==> config.mk <==
export PLATFORM = asap7
export DESIGN_NAME = icache_ctrl
export DESIGN_NICKNAME = d
export VERILOG_FILES = /design/src/rtl/icache_ctrl.sv
export SDC_FILE = /design/constraint.sdc
export NUM_CORES = 2
export LEC_CHECK = 0
export ABC_AREA = 1
export BUFFER_PORTS_ARGS = -buffer_cell BUFx4_ASAP7_75t_R
export CORE_MARGIN = 1.5
export CORE_UTILIZATION = 50
export CORNER = TC
export DETAILED_ROUTE_END_ITERATION = 16
export PLACE_DENSITY = 0.74
export SLEW_MARGIN = 20
export SYNTH_ARGS = -nofsm -noshare
export SYNTH_HDL_FRONTEND = slang
export SYNTH_SLANG_ARGS = --single-unit
export TNS_END_PERCENT = 20
==> constraint.sdc <==
# times in ps, capacitances in fF
create_clock -name clk -period 790 [get_ports clk]
set_input_delay 79 -clock clk [delete_from_list [all_inputs] [get_ports clk]]
set_output_delay 79 -clock clk [all_outputs]
set_load 5 [all_outputs]
==> src/rtl/icache_ctrl.sv <==
// Direct-mapped instruction cache controller.
// Hits return in the same cycle; misses refill one line word-by-word.
module icache_ctrl #(
    parameter int LINE_WORDS = 4,
    parameter int NUM_LINES  = 16
) (
    input  logic        clk,
    input  logic        rst,
    input  logic        fetch_req,
    input  logic [31:0] fetch_addr,
    output logic [31:0] fetch_data,
    output logic        fetch_valid,
    output logic        stall,
    input  logic        flush,
    output logic        mem_req,
    output logic [31:0] mem_addr,
    input  logic [31:0] mem_rdata,
    input  logic        mem_rvalid,
    output logic [31:0] hit_count,
    output logic [31:0] miss_count
);

    localparam int WS_W   = $clog2(LINE_WORDS);
    localparam int IDX_W  = $clog2(NUM_LINES);
    localparam int LINE_W = 30 - WS_W;
    localparam int TAG_W  = LINE_W - IDX_W;
    localparam logic [WS_W-1:0] LAST_WORD = WS_W'(LINE_WORDS - 1);

    typedef enum logic [1:0] {
        LOOKUP,
        REFILL,
        UPDATE
    } state_t;

    state_t                  state_q, state_d;
    logic [WS_W-1:0]         cnt_q, cnt_d;
    logic [LINE_W-1:0]       line_q, line_d;
    logic                    flush_pend_q, flush_pend_d;
    logic [NUM_LINES-1:0]    valid_q, valid_d;
    logic [31:0]             hit_q, hit_d;
    logic [31:0]             miss_q, miss_d;

    logic [TAG_W-1:0]        tag_q  [NUM_LINES];
    logic [31:0]             data_q [NUM_LINES][LINE_WORDS];

    logic                    tag_we;
    logic                    data_we;

    logic [TAG_W-1:0]        f_tag;
    logic [IDX_W-1:0]        f_idx;
    logic [WS_W-1:0]         f_ws;
    logic [IDX_W-1:0]        r_idx;
    logic [TAG_W-1:0]        r_tag;
    logic                    hit;
    logic                    unused_addr_bits;

    assign f_tag = fetch_addr[31 -: TAG_W];
    assign f_idx = fetch_addr[2+WS_W +: IDX_W];
    assign f_ws  = fetch_addr[2 +: WS_W];
    assign r_idx = line_q[IDX_W-1:0];
    assign r_tag = line_q[LINE_W-1 -: TAG_W];
    assign unused_addr_bits = ^fetch_addr[1:0];

    assign hit = valid_q[f_idx] && (tag_q[f_idx] == f_tag);

    // Fetch-side outputs; gated by rst so they drop the instant reset asserts.
    assign fetch_valid = !rst && (state_q == LOOKUP) && fetch_req && hit;
    assign fetch_data  = fetch_valid ? data_q[f_idx][f_ws] : 32'h0;
    assign stall       = !rst && fetch_req && !fetch_valid;
    assign mem_req     = !rst && (state_q == REFILL);
    assign mem_addr    = {line_q, cnt_q, 2'b00};
    assign hit_count   = hit_q;
    assign miss_count  = miss_q;

    // Next-state logic for the lookup/refill/update sequence.
    always_comb begin
        state_d      = state_q;
        cnt_d        = cnt_q;
        line_d       = line_q;
        flush_pend_d = flush_pend_q;
        valid_d      = valid_q;
        hit_d        = hit_q;
        miss_d       = miss_q;
        tag_we       = 1'b0;
        data_we      = 1'b0;
        unique case (state_q)
            LOOKUP: begin
                if (fetch_req && hit) begin
                    hit_d = hit_q + 32'd1;
                end else if (fetch_req && !flush) begin
                    line_d  = fetch_addr[31 -: LINE_W];
                    miss_d  = miss_q + 32'd1;
                    cnt_d   = '0;
                    state_d = REFILL;
                end
                if (flush) begin
                    valid_d = '0;
                end
            end
            REFILL: begin
                if (flush) begin
                    flush_pend_d = 1'b1;
                end
                if (mem_rvalid) begin
                    data_we = 1'b1;
                    if (cnt_q == LAST_WORD) begin
                        state_d = UPDATE;
                    end else begin
                        cnt_d = cnt_q + WS_W'(1);
                    end
                end
            end
            UPDATE: begin
                tag_we = 1'b1;
                if (flush_pend_q || flush) begin
                    valid_d      = '0;
                    flush_pend_d = 1'b0;
                end else begin
                    valid_d[r_idx] = 1'b1;
                end
                state_d = LOOKUP;
            end
            default: begin
                state_d = LOOKUP;
            end
        endcase
    end

    // Control state, valid bits and performance counters.
    always_ff @(posedge clk or posedge rst) begin
        if (rst) begin
            state_q      <= LOOKUP;
            cnt_q        <= '0;
            line_q       <= '0;
            flush_pend_q <= 1'b0;
            valid_q      <= '0;
            hit_q        <= '0;
            miss_q       <= '0;
        end else begin
            state_q      <= state_d;
            cnt_q        <= cnt_d;
            line_q       <= line_d;
            flush_pend_q <= flush_pend_d;
            valid_q      <= valid_d;
            hit_q        <= hit_d;
            miss_q       <= miss_d;
        end
    end

    // Tag and data storage; contents are meaningless until the valid bit is set.
    always_ff @(posedge clk) begin
        if (data_we) begin
            data_q[r_idx][cnt_q] <= mem_rdata;
        end
        if (tag_we) begin
            tag_q[r_idx] <= r_tag;
        end
    end

endmodule
==> flow_summary.json <==
{
  "synth-seq-cells": 2545,
  "min_period_over_period_pct": 102,
  "layout.nets": 13700,
  "powerDensity_nw_per_um2": 7410,
  "startpoint_type": "input port",
  "fin_setup_tns_ps": -33.2,
  "crit_path_frequent_cell": "AO21x1",
  "cts_buffer_depth": 4,
  "dieArea_um2": 3970,
  "hp-start": "mem_rdata[6]",
  "vdd_ir_drop_max_uv": 3260,
  "m4_length_um": 5250,
  "path_clk_slew_ps": 16,
  "grt_pass1_vias": 107000,
  "vias_per_cell": 8.63,
  "dr.pass1.iters": 4,
  "pin_count": 200,
  "drv_slew": 41,
  "cts_setup_buffers": 0,
  "crit_chain": "BUFx12 -> CKINVDCx20 -> BUFx6f -> BUFx6f -> AO21x1 -> AO21x1 -> AO21x1 -> AO21x1 -> AO21x1 -> AO21x1 -> AND2x2 -> NOR3x2 -> BUFx4",
  "die_h_um": 63.0,
  "cts_sinks": 2545,
  "worstRegToRegCells": 7,
  "wl_um": 43200,
  "min_delay_path_depth": 2,
  "regArea_um2": 752,
  "r2r-end": "data_q[9][90]$_DFFE_PP_",
  "grt_use_total_pct": 12.5,
  "cts_buffers": 145,
  "p_leak_nw": 1750,
  "max_slew_margin_pct": -8.45,
  "reg2reg_slack_ps": 254,
  "final_antenna_net_count": 0,
  "postSynth.asyncResetShare_pct": 4.44,
  "timing.fmax_mhz": 1240,
  "endpoint_kind": "output port",
  "netlist_area_um2": 1800,
  "grt_pass1_wl_um": 63100,
  "synth_area_leader_cell": "DFFHQNx1",
  "place_ws_ps": 33.7,
  "avgSynthCellArea_um2": 0.128,
  "yosys_warnings": 1,
  "violations": "slew limit, setup timing",
  "drtIter0Drc": 2299,
  "finalCriticalPeriod_ps": 803,
  "area_growth_pct": 3.64,
  "cts-root-buf": "BUFx16f",
  "worst_clock_skew_ps": 13.9,
  "critPathKind": "input port to output port",
  "cpLargestDelayFamily": "compound AO/OA/AOI/OAI gates",
  "rows": 221,
  "cp_slowest_cell": "AO21x1",
  "crit_fanout": 81,
  "cp.required_ps": 711,
  "wl_m2_um": 16300,
  "synth_cells": 14100,
  "hold_end": "data_q[12][6]$_DFFE_PP_",
  "routabilityCongestion": 0.580,
  "multiInputGateArea_um2": 920,
  "m3_length_um": 20600,
  "seq_area_frac_synth_pct": 41.7,
  "synth_flop_cell": "DFFHQNx1",
  "vias": 124000,
  "slowest_delay_ps": 58,
  "synth_cell_types": 38,
  "grt.overflow.total": 0,
  "arrival_ps": 724,
  "setup_viol": 7,
  "worstMarginPinSlew_ps": 347,
  "synth_top_area_share_pct": 39.4,
  "finalHoldViolations": 0,
  "crit_buf_inv": 5,
  "initial_core_util_pct": 50.3,
  "cts_tree": "done",
  "antenna_cells": 0,
  "core-area_um2": 3580,
  "grt_max_degree": 144,
  "max-cap-violations": 0,
  "r2r_start": "state_q[0]$_DFFE_PP0P_",
  "setup_slack_ps": -13.2,
  "synth.area.top_cells": "DFFHQNx1 39%, AO21x1 15%, NAND2x1 13%",
  "status": "complete, but fails checks",
  "wl_per_cell_um": 3.00,
  "drive_above_1_share_pct": 23.6,
  "htree_levels": 4,
  "place_hpwl_um": 25000,
  "portBuffers": 195,
  "hp-class": "input port to register",
  "drc_errors": 0,
  "clk_latency_ps": 123,
  "num-fill-cells": 17800,
  "die_x_um": 63.0
}
-- placed cells by master, fill, tap and decap left out, types with 7 or more instances in the layout --
| cell type | instances |
|---|---|
| AND2x2 | 107 |
| AND3x1 | 49 |
| AO21x1 | 3102 |
| AO32x1 | 37 |
| AOI211x1 | 14 |
| AOI21x1 | 321 |
| BUFx10 | 36 |
| BUFx16f | 18 |
| BUFx2 | 82 |
| BUFx24 | 147 |
| BUFx3 | 166 |
| BUFx4 | 192 |
| BUFx4f | 27 |
| BUFx6f | 114 |
| DFFASRHQNx1 | 113 |
| DFFHQNx1 | 2432 |
| INVx1 | 556 |
| INVx3 | 14 |
| INVx8 | 7 |
| NAND2x1 | 2722 |
| NAND2x2 | 7 |
| NAND3x1 | 74 |
| NOR2x1 | 522 |
| NOR3x1 | 13 |
| NOR3x2 | 30 |
| OA21x2 | 2189 |
| OAI21x1 | 398 |
| OR3x1 | 8 |
| TIEHIx1 | 113 |
| XOR2x2 | 64 |
-- through the flow --
step	cells	hold WS [ps]	util (%)	area [um2]	total power, mW
final	14400	20.0	52.2	1870	13.8
after floorplan	14200	56.0	-	1810	10.0
after CTS	14400	0.687	52.0	1860	13.8
after global placement	14100	58.4	49.6	1780	10.3
after global routing	14400	6.97	52.2	1870	14.2
after detailed placement	14100	57.9	49.7	1780	10.4
-- layout make-up --
class,count,area share [%]
clock inverters,34,0.247
repair inverters,4,0.0539
repair buffers,563,3.45
tie cells,115,0.269
flip-flops and latches,2545,40.3
well taps,665,1.04
inverters,566,1.40
clock buffers,227,4.01
multi-input cells,9678,49.3
-- layer usage --
layer / GRT usage (%) / part of all wire (%) / up-vias
M5: 1.80 / 2.2 / 6
M6: 0 / 0.0046 / 2
M1: - / - / 45800
M4: 2.45 / 12 / 553
M2: 31.1 / 38 / 70200
M7: 0 / 0 / -
M3: 25.4 / 48 / 7754
-- sequential cells by signal, indices dropped and copies added (netlist names) --
signal	flops
line_q	28
state_q	2
valid_q	16
cnt_q	2
flush_pend_q	1
miss_count	32
tag_q	384
hit_count	32
data_q	2048
-- power breakdown --
group	switching (mW)	leakage [nW]	internal, mW
Sequential	0.813	543	5.88
Clock	1.42	124	2.12
Combinational	1.53	1080	2.08
-- worst max path at each step --
stage	start	to	slack (ps)	cells after the start
final	fetch_addr[5]	fetch_data[25]	-13	13
after global routing	fetch_addr[4]	stall	-12	18
after CTS	fetch_addr[4]	fetch_data[8]	34	18
after detailed placement	fetch_addr[4]	fetch_data[8]	34	18
after global placement	fetch_addr[4]	stall	36	18
after floorplan	rst	mem_req	147	3
-- cell families after synthesis --
kind of cell,after synthesis,share of synthesized area [%]
XOR/XNOR,64,0.570
AND/OR/NAND/NOR,3548,18.0
flip-flops,2545,41.7
AO/OA/AOI/OAI,6066,32.5
other,2,0.00485
buffers and inverters,1899,7.20
-- cell usage after synthesis, types with 14 or more instances --
library cell and number:
BUFx2 1205, OAI21x1 398, NOR3x2 30, XOR2x2 64, AO21x1 3102, OA21x2 2189, AND2x2 107, BUFx3 44
BUFx4f 25, NAND2x1 2722, NOR2x1 522, BUFx6f 34, BUFx12f 16, DFFHQNx1 2432, AO32x1 37, DFFASRHQNx1 113
INVx1 560, AND3x1 49, AOI211x1 14, AOI21x1 321, NAND3x1 74
-- repair_timing --
action / 4_1_cts / 5_1_grt
endpoints found under the hold margin: 143 / 0
hold buffers: 57 / 0
gates resized for setup: 0 / 35
endpoints found under the setup margin: 0 / 33
(Power assumes the default switching activity.)
